The PDK used here is ASAP7 with modified .lib files: the timing, capacitance and power values were changed, while the .lef, .gds and wire RC files are unchanged. All results below are for the modified .lib, and differ from what the original PDK gives.

[src/rtl/btn_debounce_if.sv]
`default_nettype none
// ---------------------------------------------------------------------------
// btn_debounce_if : slow-clock input, raw buttons and debounced event outputs
// Rev 1.0
// ---------------------------------------------------------------------------
interface btn_debounce_if #(
   parameter int N_BTN = 5
);
   logic             clk_debounce;
   logic [N_BTN-1:0] btn_raw;
   logic [N_BTN-1:0] btn_level;
   logic [N_BTN-1:0] btn_press;
   logic [N_BTN-1:0] btn_release;
   logic [N_BTN-1:0] btn_repeat;
   logic             sample_tick;

   modport master (
      output clk_debounce, btn_raw,
      input  btn_level, btn_press, btn_release, btn_repeat, sample_tick
   );

   modport slave (
      input  clk_debounce, btn_raw,
      output btn_level, btn_press, btn_release, btn_repeat, sample_tick
   );
endinterface
`default_nettype wire

[src/rtl/btn_debounce.sv]
`default_nettype none
// ---------------------------------------------------------------------------
// btn_debounce : tick-sampled debouncer with press/release/auto-repeat pulses
// Rev 1.0
// ---------------------------------------------------------------------------
module btn_debounce #(
   parameter int N_BTN        = 5,
   parameter int STABLE_TICKS = 4,
   parameter int REPEAT_START = 250,
   parameter int REPEAT_RATE  = 50
) (
   input  wire logic     clk,
   input  wire logic     rst,
   btn_debounce_if.slave bus
);

   localparam logic [3:0] STABLE_CNT    = 4'(STABLE_TICKS);
   localparam logic [9:0] RPT_START_CNT = 10'(REPEAT_START);
   localparam logic [9:0] RPT_RATE_CNT  = 10'(REPEAT_RATE);

   typedef enum logic [1:0] {
      RPT_IDLE   = 2'd0,
      RPT_DELAY  = 2'd1,
      RPT_REPEAT = 2'd2
   } rpt_state_e;

   logic             dbc_s1_q, dbc_s1_d;
   logic             dbc_s2_q, dbc_s2_d;
   logic             dbc_s3_q, dbc_s3_d;
   logic             tick_q, tick_d;
   logic [N_BTN-1:0] btn_s1_q, btn_s1_d;
   logic [N_BTN-1:0] sync_btn_q, sync_btn_d;

   always_comb begin
      dbc_s1_d   = bus.clk_debounce;
      dbc_s2_d   = dbc_s1_q;
      dbc_s3_d   = dbc_s2_q;
      tick_d     = dbc_s2_q & ~dbc_s3_q;
      btn_s1_d   = bus.btn_raw;
      sync_btn_d = btn_s1_q;
   end

   always_ff @(posedge clk or posedge rst) begin
      if (rst) begin
         dbc_s1_q   <= 1'b0;
         dbc_s2_q   <= 1'b0;
         dbc_s3_q   <= 1'b0;
         tick_q     <= 1'b0;
         btn_s1_q   <= '0;
         sync_btn_q <= '0;
      end else begin
         dbc_s1_q   <= dbc_s1_d;
         dbc_s2_q   <= dbc_s2_d;
         dbc_s3_q   <= dbc_s3_d;
         tick_q     <= tick_d;
         btn_s1_q   <= btn_s1_d;
         sync_btn_q <= sync_btn_d;
      end
   end

   assign bus.sample_tick = tick_q;

   generate
      for (genvar i = 0; i < N_BTN; i++) begin : g_btn
         logic [3:0] cnt_q, cnt_d;
         logic       level_q, level_d;
         logic       press_q, press_d;
         logic       release_q, release_d;
         rpt_state_e state_q, state_d;
         logic [9:0] rcnt_q, rcnt_d;
         logic       repeat_q, repeat_d;

         // Level flips in the same cycle the agree counter would reach STABLE_CNT.
         always_comb begin
            cnt_d   = cnt_q;
            level_d = level_q;
            if (tick_q) begin
               if (sync_btn_q[i] == level_q) begin
                  cnt_d = '0;
               end else if (cnt_q + 4'd1 == STABLE_CNT) begin
                  cnt_d   = '0;
                  level_d = ~level_q;
               end else begin
                  cnt_d = cnt_q + 4'd1;
               end
            end
            press_d   = level_d & ~level_q;
            release_d = ~level_d & level_q;
         end

         // Release wins over a repeat hit landing on the same tick.
         always_comb begin
            state_d  = state_q;
            rcnt_d   = rcnt_q;
            repeat_d = 1'b0;
            if (release_d) begin
               state_d = RPT_IDLE;
               rcnt_d  = '0;
            end else begin
               case (state_q)
                  RPT_IDLE: begin
                     if (press_d) begin
                        state_d = RPT_DELAY;
                        rcnt_d  = '0;
                     end
                  end
                  RPT_DELAY: begin
                     if (tick_q) begin
                        if (rcnt_q + 10'd1 == RPT_START_CNT) begin
                           repeat_d = 1'b1;
                           rcnt_d   = '0;
                           state_d  = RPT_REPEAT;
                        end else begin
                           rcnt_d = rcnt_q + 10'd1;
                        end
                     end
                  end
                  RPT_REPEAT: begin
                     if (tick_q) begin
                        if (rcnt_q + 10'd1 == RPT_RATE_CNT) begin
                           repeat_d = 1'b1;
                           rcnt_d   = '0;
                        end else begin
                           rcnt_d = rcnt_q + 10'd1;
                        end
                     end
                  end
                  default: begin
                     state_d = RPT_IDLE;
                     rcnt_d  = '0;
                  end
               endcase
            end
         end

         always_ff @(posedge clk or posedge rst) begin
            if (rst) begin
               cnt_q     <= '0;
               level_q   <= 1'b0;
               press_q   <= 1'b0;
               release_q <= 1'b0;
               state_q   <= RPT_IDLE;
               rcnt_q    <= '0;
               repeat_q  <= 1'b0;
            end else begin
               cnt_q     <= cnt_d;
               level_q   <= level_d;
               press_q   <= press_d;
               release_q <= release_d;
               state_q   <= state_d;
               rcnt_q    <= rcnt_d;
               repeat_q  <= repeat_d;
            end
         end

         assign bus.btn_level[i]   = level_q;
         assign bus.btn_press[i]   = press_q;
         assign bus.btn_release[i] = release_q;
         assign bus.btn_repeat[i]  = repeat_q;
      end
   endgenerate

endmodule
`default_nettype wire

[src/flat_wrapper.sv]
// flat-port wrapper written by rule: the top's interface ports become plain ports
module btn_debounce_flat 
#(
   parameter int N_BTN        = 5,
   parameter int STABLE_TICKS = 4,
   parameter int REPEAT_START = 250,
   parameter int REPEAT_RATE  = 50
)
  (clk, rst, bus_clk_debounce, bus_btn_raw, bus_btn_level, bus_btn_press, bus_btn_release, bus_btn_repeat, bus_sample_tick);
  btn_debounce_if #(.N_BTN(N_BTN)) bus_i ();
  input  wire logic clk;
  input  wire logic rst;
  input wire logic [$bits(bus_i.clk_debounce)-1:0] bus_clk_debounce;
  input wire logic [$bits(bus_i.btn_raw)-1:0] bus_btn_raw;
  output wire logic [$bits(bus_i.btn_level)-1:0] bus_btn_level;
  output wire logic [$bits(bus_i.btn_press)-1:0] bus_btn_press;
  output wire logic [$bits(bus_i.btn_release)-1:0] bus_btn_release;
  output wire logic [$bits(bus_i.btn_repeat)-1:0] bus_btn_repeat;
  output wire logic [$bits(bus_i.sample_tick)-1:0] bus_sample_tick;
  assign bus_i.clk_debounce = bus_clk_debounce;
  assign bus_i.btn_raw = bus_btn_raw;
  assign bus_btn_level = bus_i.btn_level;
  assign bus_btn_press = bus_i.btn_press;
  assign bus_btn_release = bus_i.btn_release;
  assign bus_btn_repeat = bus_i.btn_repeat;
  assign bus_sample_tick = bus_i.sample_tick;
  btn_debounce #(.N_BTN(N_BTN), .STABLE_TICKS(STABLE_TICKS), .REPEAT_START(REPEAT_START), .REPEAT_RATE(REPEAT_RATE)) u_core (.clk(clk), .rst(rst), .bus(bus_i));
endmodule
[config.mk]
export PLATFORM = asap7
export DESIGN_NAME = btn_debounce_flat
export DESIGN_NICKNAME = d
export VERILOG_FILES = /design/src/rtl/btn_debounce_if.sv /design/src/rtl/btn_debounce.sv /design/src/flat_wrapper.sv
export SDC_FILE = /design/constraint.sdc
export NUM_CORES = 1
export LEC_CHECK = 0
export BUFFER_PORTS_ARGS = -buffer_cell BUFx4_ASAP7_75t_R
export CELL_PAD_IN_SITES_DETAIL_PLACEMENT = 0
export CELL_PAD_IN_SITES_GLOBAL_PLACEMENT = 1
export CORE_MARGIN = 3
export CORE_UTILIZATION = 50
export CORNER = TC
export DETAILED_ROUTE_END_ITERATION = 8
export PLACE_DENSITY = 0.81
export SLEW_MARGIN = 20
export SYNTH_ARGS = -nofsm -noshare
export SYNTH_HDL_FRONTEND = slang
export SYNTH_SLANG_ARGS = --single-unit
export TC_NLDM_LIB_FILES = /design/modified/asap7sc7p5t_AO_RVT_TT_nldm_211120.lib /design/modified/asap7sc7p5t_INVBUF_RVT_TT_nldm_220122.lib /design/modified/asap7sc7p5t_OA_RVT_TT_nldm_211120.lib /design/modified/asap7sc7p5t_SIMPLE_RVT_TT_nldm_211120.lib /design/modified/asap7sc7p5t_SEQ_RVT_TT_nldm_220123.lib
[constraint.sdc]
# times in ps, capacitances in fF
create_clock -name clk -period 550 [get_ports clk]
set_input_delay 82.5 -clock clk [delete_from_list [all_inputs] [get_ports clk]]
set_output_delay 82.5 -clock clk [all_outputs]
set_load 1 [all_outputs]
[asap7_excerpts/config.mk]
# Excerpt of asap7/config.mk
# A value set with ?= is a default, which the design's own settings replace.
export DONT_USE_CELLS          = *x1p*_ASAP7* *xp*_ASAP7*
export DONT_USE_CELLS          += SDF* ICG*
export PLACE_DENSITY ?= 0.60
export MIN_ROUTING_LAYER       ?= M2
export MIN_CLK_ROUTING_LAYER   ?= M4
export MAX_ROUTING_LAYER       ?= M7
[asap7_excerpts/tech.lef]
# Excerpt of asap7/lef/asap7_tech_1x_201209.lef
LAYER M2
  TYPE ROUTING ;
  DIRECTION HORIZONTAL ;
  WIDTH 0.018 ;
  PITCH 0.045 0.036 ;
END M2
LAYER M3
  TYPE ROUTING ;
  DIRECTION VERTICAL ;
  PITCH 0.036 ;
  WIDTH 0.018 ;
END M3
LAYER M4
  TYPE ROUTING ;
  DIRECTION HORIZONTAL ;
  PITCH 0.048 ;
  WIDTH 0.024 ;
END M4
LAYER M5
  TYPE ROUTING ;
  DIRECTION VERTICAL ;
  PITCH 0.048 ;
  WIDTH 0.024 ;
END M5
LAYER M6
  TYPE ROUTING ;
  DIRECTION HORIZONTAL ;
  PITCH 0.064 ;
  WIDTH 0.032 ;
END M6
LAYER M7
  TYPE ROUTING ;
  DIRECTION VERTICAL ;
  PITCH 0.064 ;
  WIDTH 0.032 ;
  TYPE ROUTING ;
  DIRECTION VERTICAL ;
END M7
# Excerpt of asap7/lef/asap7sc7p5t_28_R_1x_220121a.lef
SITE asap7sc7p5t
  CLASS CORE ;
  SIZE 0.054 BY 0.270 ;
END asap7sc7p5t
[asap7_excerpts/setRC.tcl]
# Excerpt of asap7/setRC.tcl
# Resistance in kohm and capacitance in fF, per um of wire. Final timing uses extracted values instead.
set_layer_rc -layer M2 -resistance 4.62311E-02 -capacitance 1.84542E-01
set_layer_rc -layer M3 -resistance 3.63251E-02 -capacitance 1.53955E-01
set_layer_rc -layer M4 -resistance 2.03083E-02 -capacitance 1.89434E-01
set_layer_rc -layer M5 -resistance 1.93005E-02 -capacitance 1.71593E-01
set_layer_rc -layer M6 -resistance 1.18619E-02 -capacitance 1.76146E-01
set_layer_rc -layer M7 -resistance 1.25311E-02 -capacitance 1.47030E-01
set_wire_rc -signal -resistance 3.23151E-02 -capacitance 1.73323E-01
set_wire_rc -clock -resistance 5.13971E-02 -capacitance 1.44549E-01
[asap7_excerpts/modified/cells.lib]
/* modified .lib (not the original values) */
/* An excerpt, not the whole library; the values are the modified ones that the flow read. Cells:
   for some kinds of gate, the type with the most total area after synthesis (run 1). Some cells of
   the worst setup path after layout (run 1) are included. Some of that path's arcs have their delay
   table, with only the index points near the path's slews and loads. Where several tables fit an
   arc's edges, the slowest sets its delay; tables that set no delay on this path are left out.
   Further tables are examples, with their first few index points only. Units and nominal
   conditions, the same in each file, are given once. Everything else is left out. */
/* /design/modified/asap7sc7p5t_AO_RVT_TT_nldm_211120.lib (modified) */
library (asap7sc7p5t_AO_RVT_TT_nldm_211120) {
  delay_model : table_lookup;
  capacitive_load_unit (1,ff);
  leakage_power_unit : "1pW";
  time_unit : "1ps";
  voltage_unit : "1V";
  nom_voltage : 0.7;
  lu_table_template (delay_template_7x7_x1) {
    variable_1 : input_net_transition;
    variable_2 : total_output_net_capacitance;
  }
  power_lut_template (power_template_7x7_x1) {
    variable_1 : input_transition_time;
    variable_2 : total_output_net_capacitance;
  }
  cell (AO21x1_ASAP7_75t_R) {
    area : 0.08748;
    leakage_power () {
      value : 88.5731;
    }
    pin (Y) {
      direction : output;
      function : "(A1 * A2) + (B)";
      internal_power () {
        related_pin : "B";
        when : "(!A1 * !A2)";
        rise_power (power_template_7x7_x1) {
          index_1 ("5, 10, 20");
          index_2 ("0.72, 1.44");
          values ( \
            "0.0656968, 0.0683319", \
            "0.0629928, 0.065479", \
            "0.0603434, 0.0624388" \
          );
        }
      }
    }
    pin (A1) {
      direction : input;
      capacitance : 0.728393;
    }
    pin (A2) {
      direction : input;
      capacitance : 0.746726;
    }
    pin (B) {
      direction : input;
      capacitance : 0.747665;
    }
  }
  cell (AOI211x1_ASAP7_75t_R) {
    area : 0.17496;
    pin (Y) {
      direction : output;
      function : "(!A1 * !B * !C) + (!A2 * !B * !C)";
      timing () {
        related_pin : "B";
        timing_sense : negative_unate;
        timing_type : combinational;
        when : "(!A1 * A2 * !C)";
        cell_rise (delay_template_7x7_x1) {
          index_1 ("10, 20, 40, 80");
          index_2 ("2.88, 5.76, 11.52");
          values ( \
            "27.7033, 44.9096, 79.1925", \
            "30.3143, 47.5013, 81.9124", \
            "35.5259, 52.8101, 87.2276", \
            "43.8985, 63.1915, 97.8193" \
          );
        }
      }
    }
    pin (A1) {
      direction : input;
      capacitance : 1.07597;
    }
    pin (A2) {
      direction : input;
      capacitance : 1.18563;
    }
    pin (B) {
      direction : input;
      capacitance : 1.15368;
    }
    pin (C) {
      direction : input;
      capacitance : 1.26309;
    }
  }
}
/* /design/modified/asap7sc7p5t_INVBUF_RVT_TT_nldm_220122.lib (modified) */
library (asap7sc7p5t_INVBUF_RVT_TT_nldm_211120) {
  lu_table_template (delay_template_7x7_x1) {
    variable_1 : input_net_transition;
    variable_2 : total_output_net_capacitance;
  }
  power_lut_template (power_template_7x7_x1) {
    variable_1 : input_transition_time;
    variable_2 : total_output_net_capacitance;
  }
  cell (BUFx2_ASAP7_75t_R) {
    area : 0.0729;
    leakage_power () {
      value : 152.797;
    }
    pin (Y) {
      direction : output;
      function : "A";
    }
    pin (A) {
      direction : input;
      capacitance : 0.769362;
    }
  }
  cell (BUFx6f_ASAP7_75t_R) {
    area : 0.1458;
    pin (Y) {
      direction : output;
      function : "A";
      timing () {
        related_pin : "A";
        timing_sense : positive_unate;
        timing_type : combinational;
        cell_rise (delay_template_7x7_x1) {
          index_1 ("20, 40, 80, 160");
          index_2 ("23.04, 46.08");
          values ( \
            "41.1751, 59.7068", \
            "47.3489, 65.9203", \
            "55.7468, 74.3632", \
            "67.0825, 85.6104" \
          );
        }
      }
    }
    pin (A) {
      direction : input;
      capacitance : 1.73213;
    }
  }
  cell (INVx1_ASAP7_75t_R) {
    area : 0.04374;
    leakage_power () {
      value : 64.4601;
    }
    pin (Y) {
      direction : output;
      function : "!A";
      timing () {
        related_pin : "A";
        timing_sense : negative_unate;
        timing_type : combinational;
        cell_rise (delay_template_7x7_x1) {
          index_1 ("5, 10, 20");
          index_2 ("0.72, 1.44");
          values ( \
            "6.14736, 8.75871", \
            "7.74243, 10.3382", \
            "10.3179, 13.5891" \
          );
        }
      }
      internal_power () {
        related_pin : "A";
        rise_power (power_template_7x7_x1) {
          index_1 ("5, 10");
          index_2 ("0.72, 1.44, 2.88");
          values ( \
            "0.115497, 0.118519, 0.120561", \
            "0.110425, 0.113276, 0.114149" \
          );
        }
      }
    }
    pin (A) {
      direction : input;
      capacitance : 0.706718;
    }
  }
}
/* /design/modified/asap7sc7p5t_OA_RVT_TT_nldm_211120.lib (modified) */
library (asap7sc7p5t_OA_RVT_TT_nldm_211120) {
  lu_table_template (delay_template_7x7_x1) {
    variable_1 : input_net_transition;
    variable_2 : total_output_net_capacitance;
  }
  cell (OA21x2_ASAP7_75t_R) {
    area : 0.10206;
    leakage_power () {
      value : 117.363;
    }
    pin (Y) {
      direction : output;
      function : "(A1 * B) + (A2 * B)";
      timing () {
        related_pin : "A1";
        timing_sense : positive_unate;
        timing_type : combinational;
        cell_rise (delay_template_7x7_x1) {
          index_1 ("5, 10, 20");
          index_2 ("1.44, 2.88");
          values ( \
            "22.0866, 25.9483", \
            "23.6792, 27.5382", \
            "27.1454, 30.9459" \
          );
        }
      }
    }
    pin (A1) {
      direction : input;
      capacitance : 0.63234;
    }
    pin (A2) {
      direction : input;
      capacitance : 0.666776;
    }
    pin (B) {
      direction : input;
      capacitance : 0.652826;
    }
  }
}
/* /design/modified/asap7sc7p5t_SIMPLE_RVT_TT_nldm_211120.lib (modified) */
library (asap7sc7p5t_SIMPLE_RVT_TT_nldm_211120) {
  lu_table_template (delay_template_7x7_x1) {
    variable_1 : input_net_transition;
    variable_2 : total_output_net_capacitance;
  }
  cell (AND3x1_ASAP7_75t_R) {
    area : 0.08748;
    leakage_power () {
      value : 73.5548;
    }
    pin (Y) {
      direction : output;
      function : "(A * B * C)";
    }
    pin (A) {
      direction : input;
      capacitance : 0.831555;
    }
    pin (B) {
      direction : input;
      capacitance : 0.779751;
    }
    pin (C) {
      direction : input;
      capacitance : 0.778729;
    }
  }
  cell (AND5x2_ASAP7_75t_R) {
    area : 0.2916;
    pin (Y) {
      direction : output;
      function : "(A * B * C * D * E)";
      timing () {
        related_pin : "E";
        timing_sense : positive_unate;
        timing_type : combinational;
        cell_fall (delay_template_7x7_x1) {
          index_1 ("20, 40, 80");
          index_2 ("5.76, 11.52, 23.04");
          values ( \
            "60.4271, 75.2868, 103.42", \
            "71.6248, 86.5986, 114.718", \
            "90.3689, 105.184, 133.252" \
          );
        }
      }
    }
    pin (A) {
      direction : input;
      capacitance : 1.40636;
    }
    pin (B) {
      direction : input;
      capacitance : 1.33805;
    }
    pin (C) {
      direction : input;
      capacitance : 1.37872;
    }
    pin (D) {
      direction : input;
      capacitance : 1.33614;
    }
    pin (E) {
      direction : input;
      capacitance : 1.31826;
    }
  }
  cell (MAJx2_ASAP7_75t_R) {
    area : 0.13122;
    leakage_power () {
      value : 275.297;
    }
    pin (Y) {
      direction : output;
      function : "(A * B) + (A * C) + (B * C)";
      timing () {
        related_pin : "A";
        timing_sense : positive_unate;
        timing_type : combinational;
        cell_rise (delay_template_7x7_x1) {
          index_1 ("5, 10, 20");
          index_2 ("1.44, 2.88, 5.76");
          values ( \
            "31.8375, 37.487, 47.0793", \
            "34.0047, 39.6429, 49.2348", \
            "38.757, 44.3732, 53.9639" \
          );
        }
      }
    }
    pin (A) {
      direction : input;
      capacitance : 0.615547;
    }
    pin (B) {
      direction : input;
      capacitance : 1.16154;
    }
    pin (C) {
      direction : input;
      capacitance : 0.98778;
    }
  }
  cell (NAND2x1_ASAP7_75t_R) {
    area : 0.08748;
    leakage_power () {
      value : 92.1479;
    }
    pin (Y) {
      direction : output;
      function : "(!A) + (!B)";
      timing () {
        related_pin : "B";
        timing_sense : negative_unate;
        timing_type : combinational;
        cell_fall (delay_template_7x7_x1) {
          index_1 ("80, 160");
          index_2 ("1.44, 2.88");
          values ( \
            "28.8737, 40.5275", \
            "35.9378, 51.928" \
          );
        }
      }
    }
    pin (A) {
      direction : input;
      capacitance : 1.36645;
    }
    pin (B) {
      direction : input;
      capacitance : 1.36666;
    }
  }
  cell (NOR2x1_ASAP7_75t_R) {
    area : 0.08748;
    leakage_power () {
      value : 69.7534;
    }
    pin (Y) {
      direction : output;
      function : "(!A * !B)";
    }
    pin (A) {
      direction : input;
      capacitance : 1.15156;
    }
    pin (B) {
      direction : input;
      capacitance : 1.16976;
    }
  }
  cell (NOR3x1_ASAP7_75t_R) {
    area : 0.16038;
    pin (Y) {
      direction : output;
      function : "(!A * !B * !C)";
      timing () {
        related_pin : "A";
        timing_sense : negative_unate;
        timing_type : combinational;
        cell_fall (delay_template_7x7_x1) {
          index_1 ("80, 160, 320");
          index_2 ("2.88, 5.76");
          values ( \
            "54.9406, 75.1494", \
            "74.2987, 102.06", \
            "100.75, 138.77" \
          );
        }
      }
    }
    pin (A) {
      direction : input;
      capacitance : 1.51322;
    }
    pin (B) {
      direction : input;
      capacitance : 1.46994;
    }
    pin (C) {
      direction : input;
      capacitance : 1.42048;
    }
  }
  cell (OR2x2_ASAP7_75t_R) {
    area : 0.08748;
    pin (Y) {
      direction : output;
      function : "(A) + (B)";
      timing () {
        related_pin : "B";
        timing_sense : positive_unate;
        timing_type : combinational;
        cell_rise (delay_template_7x7_x1) {
          index_1 ("20, 40");
          index_2 ("1.44, 2.88");
          values ( \
            "25.4549, 29.1907", \
            "31.6427, 35.4583" \
          );
        }
      }
    }
    pin (A) {
      direction : input;
      capacitance : 0.562456;
    }
    pin (B) {
      direction : input;
      capacitance : 0.578048;
    }
  }
  cell (OR3x1_ASAP7_75t_R) {
    area : 0.08748;
    leakage_power () {
      value : 132.374;
    }
    pin (Y) {
      direction : output;
      function : "(A) + (B) + (C)";
    }
    pin (A) {
      direction : input;
      capacitance : 0.656575;
    }
    pin (B) {
      direction : input;
      capacitance : 0.613899;
    }
    pin (C) {
      direction : input;
      capacitance : 0.614216;
    }
  }
  cell (TIEHIx1_ASAP7_75t_R) {
    area : 0.04374;
    leakage_power () {
      value : 0.850528;
    }
    pin (H) {
      direction : output;
      function : "1";
    }
  }
  cell (XOR2x2_ASAP7_75t_R) {
    area : 0.16038;
    leakage_power () {
      value : 205.794;
    }
    pin (Y) {
      direction : output;
      function : "(A * !B) + (!A * B)";
      timing () {
        related_pin : "A";
        timing_sense : positive_unate;
        timing_type : combinational;
        when : "!B";
        cell_rise (delay_template_7x7_x1) {
          index_1 ("5, 10");
          index_2 ("1.44, 2.88");
          values ( \
            "21.9495, 25.672", \
            "23.0989, 26.8189" \
          );
        }
      }
    }
    pin (A) {
      direction : input;
      capacitance : 1.2155;
    }
    pin (B) {
      direction : input;
      capacitance : 1.28308;
    }
  }
}
/* /design/modified/asap7sc7p5t_SEQ_RVT_TT_nldm_220123.lib (modified) */
library (asap7sc7p5t_SEQ_RVT_TT_nldm_220123) {
  lu_table_template (delay_template_7x7) {
    variable_1 : input_net_transition;
    variable_2 : total_output_net_capacitance;
  }
  power_lut_template (passive_power_template_7x1) {
    variable_1 : input_transition_time;
  }
  cell (DFFASRHQNx1_ASAP7_75t_R) {
    area : 0.37908;
    leakage_power () {
      value : 274.127;
    }
    pin (QN) {
      direction : output;
      function : "IQN";
      timing () {
        related_pin : "CLK";
        timing_sense : non_unate;
        timing_type : rising_edge;
        cell_rise (delay_template_7x7) {
          index_1 ("20, 40");
          index_2 ("1.44, 2.88");
          values ( \
            "72.0349, 82.0099", \
            "78.5439, 88.5316" \
          );
        }
      }
    }
    pin (CLK) {
      direction : input;
      capacitance : 0.671204;
      internal_power () {
        when : "(!D * !RESETN * !SETN * !QN)";
        rise_power (passive_power_template_7x1) {
          index_1 ("5, 10, 20");
          values ( \
            "0.229632, 0.227133, 0.222936" \
          );
        }
      }
    }
    pin (D) {
      direction : input;
      capacitance : 0.814435;
    }
    pin (RESETN) {
      direction : input;
      capacitance : 1.0727;
    }
    pin (SETN) {
      direction : input;
      capacitance : 1.5652;
    }
    ff (IQN,IQNN) {
      clear : "!SETN";
      clocked_on : "CLK";
      next_state : "!D";
      preset : "!RESETN";
    }
  }
}
(results with the modified .lib)
Word-level counts from Yosys, hierarchy flattened
Index checks and enable logic that the tools add are counted.

Register bits: 114. Word-level logic and storage cells: 258.

Add/sub/neg operators: 10. Equal/unequal tests: 55. Multiplexer cells: 115. Bitwise gates (word level): 22. Reduce and logical (&&, ||, !) cells: 15.

Operators by type and width (number): $mux W10 (30); $pmux W10 S3 (5); $ne A3 B1 Y1 const B (20); $add A10 B1 Y10 const B (5); $eq A10 B6 Y1 const B (5); $eq A10 B8 Y1 const B (5); $mux W1 (40); $mux W2 (20); $mux W4 (10); $pmux W2 S3 (5); $add A4 B1 Y4 const B (5); $eq A4 B3 Y1 const B (5); $reduce_and A4 Y1 (5); $reduce_and A3 Y1 (5); $and A1 B1 Y1 (11); $not A1 Y1 (11); $eq A2 B1 Y1 const B (5); $eq A2 B2 Y1 const B (5); $logic_not A2 Y1 (5); $ne A2 B1 Y1 const B (5); $pmux W1 S2 (5); $eq A1 B1 Y1 (5).

Depth between registers and ports, before layout
Gate-level depths: netlist (run 1).

Word-level depth: 9. Mapped depth: 8.

Worst setup path before layout (run 1)
No wires, ideal clock.

Path kind: reg-to-reg. From: register u_core.g_btn[0].rcnt_q[0]. To: register u_core.g_btn[0].rcnt_q[1]. Arrival time: 385.3 ps. Required time: 523.3 ps. Setup slack: 138.0 ps. Cell stages (with the launch flop): 8. Buffers on the path: 1. Period minus slack after synthesis: 412.0 ps. Cell sequence: DFFASRHQNx1 OR5x1 BUFx6f NOR3x1 OR5x1 AO22x2 AND5x1 AO221x2.

Cells in the longest elaborated chain, start to end: 6. Elaborated cells between the ends (all ways): 9.

Ends and longest elaborated chain: start: declaration (RTL line btn_debounce.sv:70) `logic [9:0] rcnt_q, rcnt_d;`; start signal: assignment (RTL line btn_debounce.sv:151) `rcnt_q <= rcnt_d;`; $add A10 B1 Y10 *; $eq A10 B6 Y1 or $eq A10 B8 Y1 (tied branches) (RTL line btn_debounce.sv:120, btn_debounce.sv:109); $mux W10 (on tied branches) (RTL line btn_debounce.sv:120, btn_debounce.sv:109); $mux W10 (on tied branches) (RTL line btn_debounce.sv:119, btn_debounce.sv:108); $pmux W10 S3 * (RTL line btn_debounce.sv:100) `case (state_q)`; $mux W10 * (RTL line btn_debounce.sv:96) `if (release_d) begin`.

Mark *: on every way between the ends. The rest lies on a longest branch, timed or not. The select of a mux whose other input is x is not followed. A chain may end at the register's enable or synchronous reset.

Worst setup path after layout (run 1)
From: register u_core.tick_q (netlist: u_core.bus.sample_tick). To: register u_core.g_btn[4].rcnt_q[1].

Cells in the longest elaborated chain, start to end: 5. Elaborated cells between the ends (all ways): 9.

Ends and longest elaborated chain: start: declaration (RTL line btn_debounce.sv:30) `logic tick_q, tick_d;`; start signal: assignment (RTL line btn_debounce.sv:55) `tick_q <= tick_d;`; $mux W1 * (RTL line btn_debounce.sv:77) `if (tick_q) begin`; $not A1 Y1 * (RTL line btn_debounce.sv:88) `release_d = ~level_d & level_q;`; $and A1 B1 Y1 * (RTL line btn_debounce.sv:88); net u_core.g_btn[4].release_d (RTL line btn_debounce.sv:68) `logic release_q, release_d;`; $ne A3 B1 Y1 (no source line); $reduce_and A3 Y1 (no source line); end signal: assignment (RTL line btn_debounce.sv:151); end: declaration (RTL line btn_debounce.sv:70).

Mark *: on every way through the listed nets, which the timed path passes. The rest lies on a longest branch.

Use of the excerpt's cells after synthesis (run 1)
Cells by type: DFFASRHQNx1 (number 114, total area 43.215 µm²); AO21x1 (number 83, total area 7.261 µm²); INVx1 (number 117, total area 5.118 µm²); AND3x1 (number 41, total area 3.587 µm²); OA21x2 (number 34, total area 3.470 µm²); NAND2x1 (number 34, total area 2.974 µm²); BUFx2 (number 32, total area 2.333 µm²); OR3x1 (number 26, total area 2.274 µm²); NOR2x1 (number 21, total area 1.837 µm²); OR2x2 (number 20, total area 1.750 µm²); NOR3x1 (number 8, total area 1.283 µm²); XOR2x2 (number 8, total area 1.283 µm²); BUFx6f (number 5, total area 0.729 µm²); AND5x2 (number 2, total area 0.583 µm²); AOI211x1 (number 1, total area 0.175 µm²); MAJx2 (number 1, total area 0.131 µm²); TIEHIx1 (number 1, total area 0.044 µm²); types not in the excerpt (26) (number 177, total area 20.164 µm²); total (number 725, total area 98.211 µm²).

Worst setup path after layout (run 1), arc by arc
With extracted wires. A load is pins plus wire; the timer also models wire resistance, so a delay can differ from the table's value at that load.

Path kind: reg-to-reg. Launch clock arrival: 119.9 ps.

Arc by arc: DFFASRHQNx1 (timing arc CLK->QN, transitions rise->rise, wire delay to the input 0.0 ps, input transition 21.4 ps, load capacitance 2.50 fF, arc delay 79.7 ps); BUFx6f (timing arc A->Y, transitions rise->rise, wire delay to the input 0.2 ps, input transition 42.4 ps, load capacitance 42.07 fF, arc delay 59.0 ps); NOR3x1 (timing arc A->Y, transitions rise->fall, wire delay to the input 9.5 ps, input transition 91.4 ps, load capacitance 3.91 fF, arc delay 65.1 ps); AND5x2 (timing arc E->Y, transitions fall->fall, wire delay to the input 0.4 ps, input transition 73.3 ps, load capacitance 4.72 fF, arc delay 84.3 ps); AOI211x1 (timing arc B->Y, transitions fall->rise, wire delay to the input 0.4 ps, input transition 33.4 ps, load capacitance 10.24 fF, arc delay 76.6 ps); NAND2x1 (timing arc B->Y, transitions rise->fall, wire delay to the input 2.6 ps, input transition 153.9 ps, load capacitance 2.81 fF, arc delay 50.2 ps); AOI21x1 (timing arc A2->Y, transitions fall->rise, wire delay to the input 0.2 ps, input transition 65.5 ps, load capacitance 0.64 fF, arc delay 20.9 ps); OR2x2 (timing arc B->Y, transitions rise->rise, wire delay to the input 0.0 ps, input transition 28.5 ps, load capacitance 0.87 fF, arc delay 26.6 ps).

Arrival time: 595.8 ps. Required time: 647.0 ps. Setup slack: 51.2 ps.

(results with the modified .lib)
==> impl_metrics.env, run 1 <==
export IMPL_die_y_um=20.0
export IMPL_worst_ep_arrival_time_ps=596
export IMPL_drt_first_pass_iters=4
export IMPL_clock_skew_ps=8.59
export IMPL_drive_above_1_share_pct=23.4
export IMPL_ys_types=43
export IMPL_syn_inst=725
export IMPL_worstMarginPinSlew_ps=154
export IMPL_maxSlewHeadroom_pct=51.9
export IMPL_avgRoutedWirePerCell_um=1.76
export IMPL_htreeDepth=4
export IMPL_yosys_warnings=1
export IMPL_path_max_fanout=42
export IMPL_fmax_ghz=2.00
export IMPL_synth_top_cell_by_area="DFFASRHQNx1"
export IMPL_clk_latency_ps=121
export IMPL_drc=0
export IMPL_cts_sinks=114
export IMPL_cts_resized=0
export IMPL_fin_crit_ps=499
export IMPL_synth_ff_type="DFFASRHQNx1"
export IMPL_cp_end_kind="flip-flop"
export IMPL_synth_area_leaders="DFFASRHQNx1 44%, AO21x1 7.4%, INVx1 5.2%"
export IMPL_hold_class="in2reg"
export IMPL_ant_nets=0
export IMPL_coreArea_sq_um=193
export IMPL_initial_core_util_pct=51.0
export IMPL_grt_pass1_vias=6409
export IMPL_hold_path_startpoint="bus_btn_raw[2]"
export IMPL_p_comb_share_pct=27.8
export IMPL_synth_top_cell_area_share_pct=44.0
export IMPL_setup_viol=0
export IMPL_synth_seq_area_share_pct=44.0
export IMPL_vias=6992
export IMPL_diodes=0
export IMPL_track_usage_pct=5.24
export IMPL_row_count=51
export IMPL_fin_crit_sh_pct=90.7
export IMPL_clk_path_buf_depth=2
export IMPL_startpoint_type="flip-flop"
export IMPL_drv_cap=0
export IMPL_area_delta_synth_final_pct=16.4
export IMPL_ios=29
export IMPL_ys_ff_latch=114
export IMPL_status="finished, final reports clean"
export IMPL_drv_slew=0
export IMPL_cts_setup_buffers=0
export IMPL_worstPathRequired_ps=647
export IMPL_grt_ovfl_total=0
export IMPL_internal_power_mw=0.457
export IMPL_place_gp_congestion=0.566
export IMPL_final_area_sq_um=114
export IMPL_crit_path_start="u_core.bus.sample_tick"
export IMPL_io_buffers=28
export IMPL_grt_pass1_wl_um=2900
export IMPL_place_area_sq_um=106
export IMPL_cts_tree="built"
export IMPL_cts_buffers=17
export IMPL_leakagePower_nw=81.0
export IMPL_criticalPathCategory="reg2reg"
export IMPL_syn_avg_cell_area_sq_um=0.135
export IMPL_vdd_ir_drop_max_mv=3.46
export IMPL_switchingPower_mw=0.359
export IMPL_grt_max_degree=79
export IMPL_drt_iter0_markers=167
export IMPL_final_nets=874
export IMPL_r2r_start="u_core.bus.sample_tick"
export IMPL_clk_pin_slew_ps=21
export IMPL_dieArea_sq_um=401
export IMPL_power_density_mw_per_mm2=7140
export IMPL_routed_wl_um=1730
export IMPL_p_sw_share_pct=44.0
export IMPL_hold_viol=0
export IMPL_synth_async_sr_flop_share_pct=100
export IMPL_dieWidth_um=20.0
export IMPL_viasPerCell=7.13
export IMPL_root_buffer="BUFx4"
export IMPL_dpl_hpwl_um=1230
export IMPL_pwr_share_clk_pct=42.9
export IMPL_seqPwrFrac_pct=29.3
export IMPL_synthesis_area_sq_um=98.2
export IMPL_fillers=998
export IMPL_rsz0062_at_grt="false"
export IMPL_fin_setup_tns_ps=0
[power groups by stage]
stage,logic (mW),clock network (mW),registers [mW]
floorplan,0.206,0,0.235
global placement,0.219,0,0.242
detailed placement,0.222,0,0.244
CTS,0.225,0.353,0.239
global route,0.239,0.364,0.243
finish,0.227,0.350,0.239
[flip-flops by register name, summed over array words and instances, names as in the netlist]
register                count
u_core.g_btn.press_q        5
u_core.g_btn.state_q       10
u_core.g_btn.cnt_q         20
u_core.sync_btn_q           5
u_core.g_btn.release_q      5
u_core.bus.sample_tick      1
u_core.g_btn.repeat_q       5
u_core.g_btn.level_q        5
u_core.dbc_s2_q             1
u_core.dbc_s3_q             1
u_core.dbc_s1_q             1
u_core.btn_s1_q             5
u_core.g_btn.rcnt_q        50
[critical path, stage by stage (launching register included)]
cell and delay [ps]:
DFFASRHQNx1 80, BUFx6f 59, NOR3x1 65, AND5x2 84, AOI211x1 77, NAND2x1 50
AOI21x1 21, OR2x2 27
[synth_stat cells, types with 2 or more instances]
library cell    n
AND3x1         41
AO221x1         7
OA211x2        13
OAI22x1         4
AOI21x1         7
AO22x2          2
OR5x1          15
OR3x1          26
BUFx2          32
AND5x1         10
XOR2x2          8
AND2x2         32
NAND2x1        34
DFFASRHQNx1   114
AO21x1         83
NOR3x1          8
OAI21x1        20
OR4x2           3
AND4x1         19
AO22x1          5
AO32x1         10
NOR2x1         21
OR4x1          14
OR2x2          20
OA21x2         34
BUFx3           2
AO21x2          2
NOR2x2          3
INVx1         117
AND5x2          2
BUFx6f          5
[cells by family after synthesis]
logic type	count (synthesis)	share of synthesized area [%]
compound gates	191	20.4
xor+xnor	9	1.47
fa+ha+maj	1	0.134
buf+inv	157	8.57
flops	114	44.0
other cells	1	0.0445
simple gates	252	25.4
[metal layers]
layer | vias to the layer above | share of wire (%) | wire [um] | track usage (%)
M3 | 328 | 52 | 902 | 10.9
M6 | 0 | 0 | 0 | 0
M7 | - | 0 | 0 | 0
M5 | 0 | 1.4 | 25 | 1.14
M4 | 35 | 6.8 | 118 | 1.77
M1 | 2684 | - | - | -
M2 | 3945 | 39 | 681 | 11.5
[through the flow]
stage | setup WS, ps | cells | hold WS (ps) | power (mW) | util, %
floorplan | 74.8 | 838 | 54.5 | 0.442 | -
global route | 28.2 | 981 | 7.79 | 0.845 | 59.4
detailed placement | 66.1 | 933 | 56.3 | 0.466 | 55.1
global placement | 71.9 | 933 | 54.8 | 0.461 | 55.1
finish | 51.2 | 981 | 13.8 | 0.816 | 59.4
CTS | 57.2 | 978 | 11.2 | 0.817 | 58.9
[timing repair]
| action | CTS | global route |
|---|---|---|
| hold buffers | 13 | 1 |
| endpoints found under the setup margin | 0 | 0 |
| endpoints found under the hold margin | 7 | 14 |
[path summary, 6_finish.rpt]
path                            slack [ps]                   endpoint  cells past startpoint
worst min-delay path                    14         u_core.btn_s1_q[2]                      3
min in group asynchronous               15  u_core.g_btn[3].rcnt_q[6]                      4
worst max register to register          51  u_core.g_btn[4].rcnt_q[1]                      7
worst max-delay path                    51  u_core.g_btn[4].rcnt_q[1]                      7
max in group asynchronous              381            u_core.dbc_s3_q                      6
worst min register to register          48            u_core.dbc_s2_q                      1
[layout by cell type, fill, tap and decap left out, types with 7 or more instances in the layout]
master / instances
AO221x1: 7
OA211x2: 13
AO32x1: 10
BUFx4: 29
AOI21x1: 7
AND4x1: 19
NAND2x1: 34
OR5x1: 15
NOR2x1: 21
BUFx10: 16
AND3x1: 41
TIEHIx1: 114
OAI21x1: 20
OR3x1: 26
AND2x2: 32
AND5x1: 10
INVx1: 118
BUFx2: 14
OR2x2: 20
OR4x1: 14
NOR3x1: 8
XOR2x2: 8
AO21x1: 83
DFFASRHQNx1: 114
OA21x2: 34
[layout make-up]
class                   count  area [sq um]  area share [%]
multi-input cells         453          46.5            40.7
well taps                 102          2.97            2.60
repair buffers             48          5.16            4.51
inverters                 118          5.22            4.57
flip-flops and latches    114          43.2            37.8
clock buffers              22          4.97            4.35
tie cells                 114          4.99            4.36
clock inverters            10          1.27            1.11
Note: power is estimated with default switching activity, not from simulation.
==> run 2, diff against run 1 <==
Settings changed: PLACE_DENSITY 0.81 to 0.89.
(results with the modified .lib)
==> run 2 against run 1 <==
Effect of this change:
- the run now ends with hold timing unresolved
- setup slack improved by 9.8 ps
- global-route usage rose by 0.11 points
- via count fell by 0.29%
- register-to-register slack improved by 9.8 ps
- sequential power barely moved
- combinational power barely moved
- sequential share of layout area rose by 0.54 points
- fmax rose by 2.0%
- hold slack got worse by 14 ps
- clock power fell by 6.9%
- sequential cell count did not move
- critical path type unchanged
- largest cell class unchanged
- largest power group unchanged
==> impl_metrics.env, run 2 (synthesized netlist as in run 1, its figures left out) <==
export IMPL_vdd_ir_drop_max_mv=2.31
export IMPL_clock_skew_ps=8.27
export IMPL_cts_sinks=114
export IMPL_drc=0
export IMPL_worstMarginPinSlew_ps=230
export IMPL_r2r_worst_path_cells=7
export IMPL_cts_setup_buffers=0
export IMPL_cts_resized=0
export IMPL_cts_buffers=17
export IMPL_drt_iter0_markers=236
export IMPL_drive_above_1_share_pct=23.5
export IMPL_row_count=51
export IMPL_avgRoutedWirePerCell_um=1.80
export IMPL_dieArea_sq_um=401
export IMPL_switchingPower_mw=0.359
export IMPL_initial_core_util_pct=51.0
export IMPL_hold_viol=6
export IMPL_io_buffers=28
export IMPL_r2r_start="u_core.bus.sample_tick"
export IMPL_fin_setup_tns_ps=0
export IMPL_cts_tree="built"
export IMPL_rsz0062_at_grt="false"
export IMPL_drv_cap=0
export IMPL_grt_max_degree=67
export IMPL_largest_reg_flops=50
export IMPL_vias=6972
export IMPL_path_max_fanout=12
export IMPL_routed_wl_um=1760
export IMPL_htreeDepth=4
export IMPL_drv_slew=0
export IMPL_regMostFlops="u_core.g_btn.rcnt_q"
export IMPL_dpl_hpwl_um=1280
export IMPL_grt_pass1_vias=6567
export IMPL_area_delta_synth_final_pct=14.8
export IMPL_grt_busiest_layer="M2"
export IMPL_ant_nets=0
export IMPL_use_m2_pct=11.4
export IMPL_pwr_share_clk_pct=41.1
export IMPL_p_sw_share_pct=45.3
export IMPL_place_gp_congestion=0.555
export IMPL_largestRegisters="u_core.g_btn.rcnt_q: 50 flops, u_core.g_btn.cnt_q: 20 flops, u_core.g_btn.state_q: 10 flops"
export IMPL_fin_crit_sh_pct=88.9
export IMPL_clk_pin_slew_ps=22
export IMPL_setup_viol=0
export IMPL_ios=29
export IMPL_final_common_cell="INVx1"
export IMPL_hold_class="in2async"
export IMPL_cp_end_kind="flip-flop"
export IMPL_final_util_pct=58.5
export IMPL_grt_ovfl_total=0
export IMPL_worstPathRequired_ps=648
export IMPL_use_m3_pct=11.3
export IMPL_leakagePower_nw=79.0
export IMPL_fin_crit_ps=489
export IMPL_track_usage_pct=5.35
export IMPL_seqPwrFrac_pct=30.3
export IMPL_p_comb_share_pct=28.6
export IMPL_internal_power_mw=0.433
export IMPL_grt_use_m4_pct=1.91
export IMPL_dieWidth_um=20.0
export IMPL_die_y_um=20.0
export IMPL_post_place_ws_ps=72.8
export IMPL_r2r_end="u_core.g_btn[4].rcnt_q[1]"
export IMPL_worst_ep_arrival_time_ps=587
export IMPL_viasPerCell=7.12
export IMPL_startpoint_type="flip-flop"
export IMPL_setup_ws_ps=61.0
export IMPL_status="finished, violations left"
export IMPL_place_area_sq_um=107
export IMPL_layout_common_cells="116 x INVx1, 114 x DFFASRHQNx1, 114 x TIEHIx1, 83 x AO21x1, 41 x AND3x1"
export IMPL_maxSlewHeadroom_pct=28.3
export IMPL_power_density_mw_per_mm2=7020
export IMPL_final_area_sq_um=113
export IMPL_final_nets=873
export IMPL_root_buffer="BUFx4"
export IMPL_clk_latency_ps=121
export IMPL_drt_first_pass_iters=4
export IMPL_coreArea_sq_um=193
export IMPL_criticalPathCategory="reg2reg"
export IMPL_fmax_ghz=2.05
export IMPL_place_inst=936
export IMPL_grt_pass1_wl_um=2960
export IMPL_finalNonFillerCells=979
export IMPL_holdWs_ps=-0.725
export IMPL_clk_path_buf_depth=2
export IMPL_diodes=0
export IMPL_violations="hold timing"
export IMPL_p_total_mw=0.791
export IMPL_ff2ff_setup_slack_ps=61
[run 2: worst max path at each step]
stage | startpoint | to
global route | u_core.bus.sample_tick | u_core.g_btn[4].rcnt_q[1]
finish | u_core.bus.sample_tick | u_core.g_btn[4].rcnt_q[1]
CTS | u_core.bus.sample_tick | u_core.g_btn[0].rcnt_q[9]
floorplan | rst | u_core.btn_s1_q[0]
global placement | u_core.bus.sample_tick | u_core.g_btn[0].rcnt_q[9]
detailed placement | u_core.bus.sample_tick | u_core.g_btn[4].rcnt_q[5]
[run 2: area by class of cell]
class                   instances  area, sq um
clock buffers                  20         4.33
clock inverters                11         1.01
fillers                      1021         79.9
inverters                     118         5.22
multi-input cells             453         46.5
flip-flops and latches        114         43.2
well taps                     102         2.97
tie cells                     114         4.99
repair buffers                 47         4.46
[run 2: power groups by stage]
stage	clock network (mW)	registers, mW	logic (mW)
finish	0.326	0.240	0.226
detailed placement	0	0.244	0.223
global placement	0	0.242	0.219
global route	0.338	0.244	0.238
CTS	0.329	0.239	0.226
floorplan	0	0.235	0.206
[run 2: timing repair]
item | in CTS | in global routing
setup endpoints to repair | 0 | 0
hold buffers | 12 | 0
hold endpoints to repair | 6 | 0
[run 2: critical path, stage by stage (launching register included)]
cell and delay [ps]:
DFFASRHQNx1 111, BUFx6f 47, NOR3x1 41, AND5x2 82, AOI211x1 80, NAND2x1 52, AOI21x1 21, OR2x2 27
[run 2: per-layer routing]
metal | vias up | wire (um)
M6 | 0 | 0
M2 | 3869 | 665
M1 | 2680 | -
M4 | 38 | 140
M7 | - | 0
M3 | 385 | 924
M5 | 0 | 32
==> run 3, diff against run 2 <==
Settings changed: CAP_MARGIN from default to 40, PLACE_DENSITY 0.89 to default, PLACE_DENSITY_LB_ADDON from default to 0.1.
(results with the modified .lib)
==> run 3 against run 2 <==
Effect of this change:
- the run now ends clean
- setup slack worse by 13 ps
- core utilization up 0.65 points
- die area unchanged
- first-iteration DRC count fell by 13%
- clock skew is 0.24 ps higher
- fmax down 2.5%
- combinational power hardly changed
- clock-buffer cell count rose by 2
- critical path depth unchanged
- cell count grew 0.31%
- non-clock buffer count increased by 3
- via count fell by 1.2%
- critical endpoint is now u_core.g_btn[1].rcnt_q[6]
- highest routed layer unchanged
==> impl_metrics.env, run 3 (synthesized netlist as in run 1, its figures left out) <==
export IMPL_crit_slowest_cell="DFFASRHQNx1"
export IMPL_coreArea_sq_um=193
export IMPL_final_nets=876
export IMPL_routed_wl_um=1750
export IMPL_crit_family="simple AND/OR/NAND/NOR gates"
export IMPL_cts_resized=0
export IMPL_fmax_ghz=1.99
export IMPL_diodes=0
export IMPL_worstMarginPinSlew_ps=153
export IMPL_io_buffers=28
export IMPL_clk_path_buf_depth=2
export IMPL_dpl_hpwl_um=1250
export IMPL_p_total_mw=0.813
export IMPL_drc=0
export IMPL_grt_pass1_vias=6255
export IMPL_internal_power_mw=0.457
export IMPL_hold_viol=0
export IMPL_path_max_fanout=18
export IMPL_track_usage_pct=5.20
export IMPL_p_sw_share_pct=43.8
export IMPL_status="finished, final reports clean"
export IMPL_ios=29
export IMPL_power_density_mw_per_mm2=7130
export IMPL_drt_iter0_markers=206
export IMPL_htreeDepth=4
export IMPL_leakagePower_nw=81.3
export IMPL_fin_crit_sh_pct=91.2
export IMPL_maxSlewHeadroom_pct=52.1
export IMPL_largestRegisters="u_core.g_btn.rcnt_q: 50 flops, u_core.g_btn.cnt_q: 20 flops, u_core.g_btn.state_q: 10 flops"
export IMPL_avgRoutedWirePerCell_um=1.79
export IMPL_cts_setup_buffers=0
export IMPL_cts_buffers=17
export IMPL_drv_cap=0
export IMPL_dieArea_sq_um=401
export IMPL_ant_nets=0
export IMPL_viasPerCell=7.01
export IMPL_switchingPower_mw=0.356
export IMPL_grt_ovfl_total=0
export IMPL_dieWidth_um=20.0
export IMPL_regMostFlops="u_core.g_btn.rcnt_q"
export IMPL_cts_sinks=114
export IMPL_p_comb_share_pct=27.9
export IMPL_largest_reg_flops=50
export IMPL_fin_setup_tns_ps=0
export IMPL_vdd_ir_drop_max_mv=2.88
export IMPL_final_common_cell="INVx1"
export IMPL_drive_above_1_share_pct=23.6
export IMPL_seqPwrFrac_pct=29.4
export IMPL_setup_viol=0
export IMPL_pwr_share_clk_pct=42.7
export IMPL_path_cells="INVx1, BUFx3, AND3x1, OA21x2, AO22x1, AND4x1, AO21x1"
export IMPL_clk_latency_ps=121
export IMPL_r2r_worst_path_cells=7
export IMPL_setup_ws_ps=48.4
export IMPL_grt_max_degree=77
export IMPL_clock_skew_ps=8.51
export IMPL_worst_ep_arrival_time_ps=600
export IMPL_rsz0062_at_grt="false"
export IMPL_drt_first_pass_iters=4
export IMPL_grt_pass1_wl_um=2880
export IMPL_area_delta_synth_final_pct=16.1
export IMPL_post_place_ws_ps=52.2
export IMPL_cp_depth=7
export IMPL_cp_end_kind="flip-flop"
export IMPL_clk_pin_slew_ps=21
export IMPL_row_count=51
export IMPL_hold_class="in2reg"
export IMPL_initial_core_util_pct=51.0
export IMPL_criticalPathCategory="reg2reg"
export IMPL_drv_slew=0
export IMPL_final_util_pct=59.2
export IMPL_worstPathRequired_ps=648
export IMPL_vias=6886
export IMPL_place_gp_congestion=0.563
export IMPL_root_buffer="BUFx4"
export IMPL_fin_crit_ps=502
export IMPL_layout_common_cells="117 x INVx1, 114 x DFFASRHQNx1, 114 x TIEHIx1, 83 x AO21x1, 41 x AND3x1"
export IMPL_die_y_um=20.0
export IMPL_min_path_cells=3
export IMPL_crit_buf_inv=2
export IMPL_slowest_delay_ps=119
export IMPL_cts_tree="built"
export IMPL_startpoint_type="flip-flop"
-- run 3: cell types whose count changed in the layout (fill, tap and decap cells not counted), sizes merged --
cell / change
INV: -2
BUF: +5
-- run 3: metal layers --
metal	wire length, um	part of all wire (%)	GRT usage, %	vias up
M5	24	1.4	1.12	0
M1	-	-	-	2686
M2	705	40	11.6	3838
M7	0	0	0	-
M6	0	0	0	0
M3	885	50	10.6	329
M4	138	7.9	1.89	33
-- run 3: power by group through the flow --
stage / clock network (mW) / logic, mW / registers (mW)
floorplan: 0 / 0.206 / 0.235
global placement: 0 / 0.219 / 0.242
detailed placement: 0 / 0.223 / 0.243
CTS: 0.352 / 0.225 / 0.239
global route: 0.362 / 0.240 / 0.243
finish: 0.347 / 0.227 / 0.239
-- run 3: cell type report --
cell class / instances / area (sq um)
multi-input combinational: 453 / 46.5
sequential: 114 / 43.2
inverter: 118 / 5.22
tie: 114 / 4.99
fill: 982 / 78.6
timing repair buffer: 50 / 5.28
tap: 102 / 2.97
clock buffer: 22 / 4.97
clock inverter: 9 / 0.802
-- run 3: repair_timing --
action	CTS	global route
endpoints found under the setup margin	0	0
hold endpoints to repair	6	23
hold buffers	12	2
-- run 3: worst paths after layout --
path | start | endpoint | slack, ps
max | u_core.bus.sample_tick | u_core.g_btn[1].rcnt_q[6] | 48
min in group asynchronous | rst | u_core.g_btn[3].rcnt_q[8] | 25
min reg2reg | u_core.dbc_s1_q | u_core.dbc_s2_q | 48
min | bus_btn_raw[1] | u_core.btn_s1_q[1] | 14
max in group asynchronous | rst | u_core.g_btn[0].rcnt_q[6] | 366
max reg2reg | u_core.bus.sample_tick | u_core.g_btn[1].rcnt_q[6] | 48
-- run 3: metrics by stage --
step | std cells | hold WS (ps) | instance area, sq um
6_report | 982 | 14.3 | 114
5_1_grt | 982 | 7.58 | 114
4_1_cts | 978 | 8.05 | 113
3_5_place_dp | 935 | 55.4 | 106
3_3_place_gp | 935 | 54.8 | 106
2_1_floorplan | 838 | 54.5 | 103
-- run 3: worst min-delay path, delay by kind of cell --
kind | cells | cell delay (ps)
buf+inv | 3 | 71
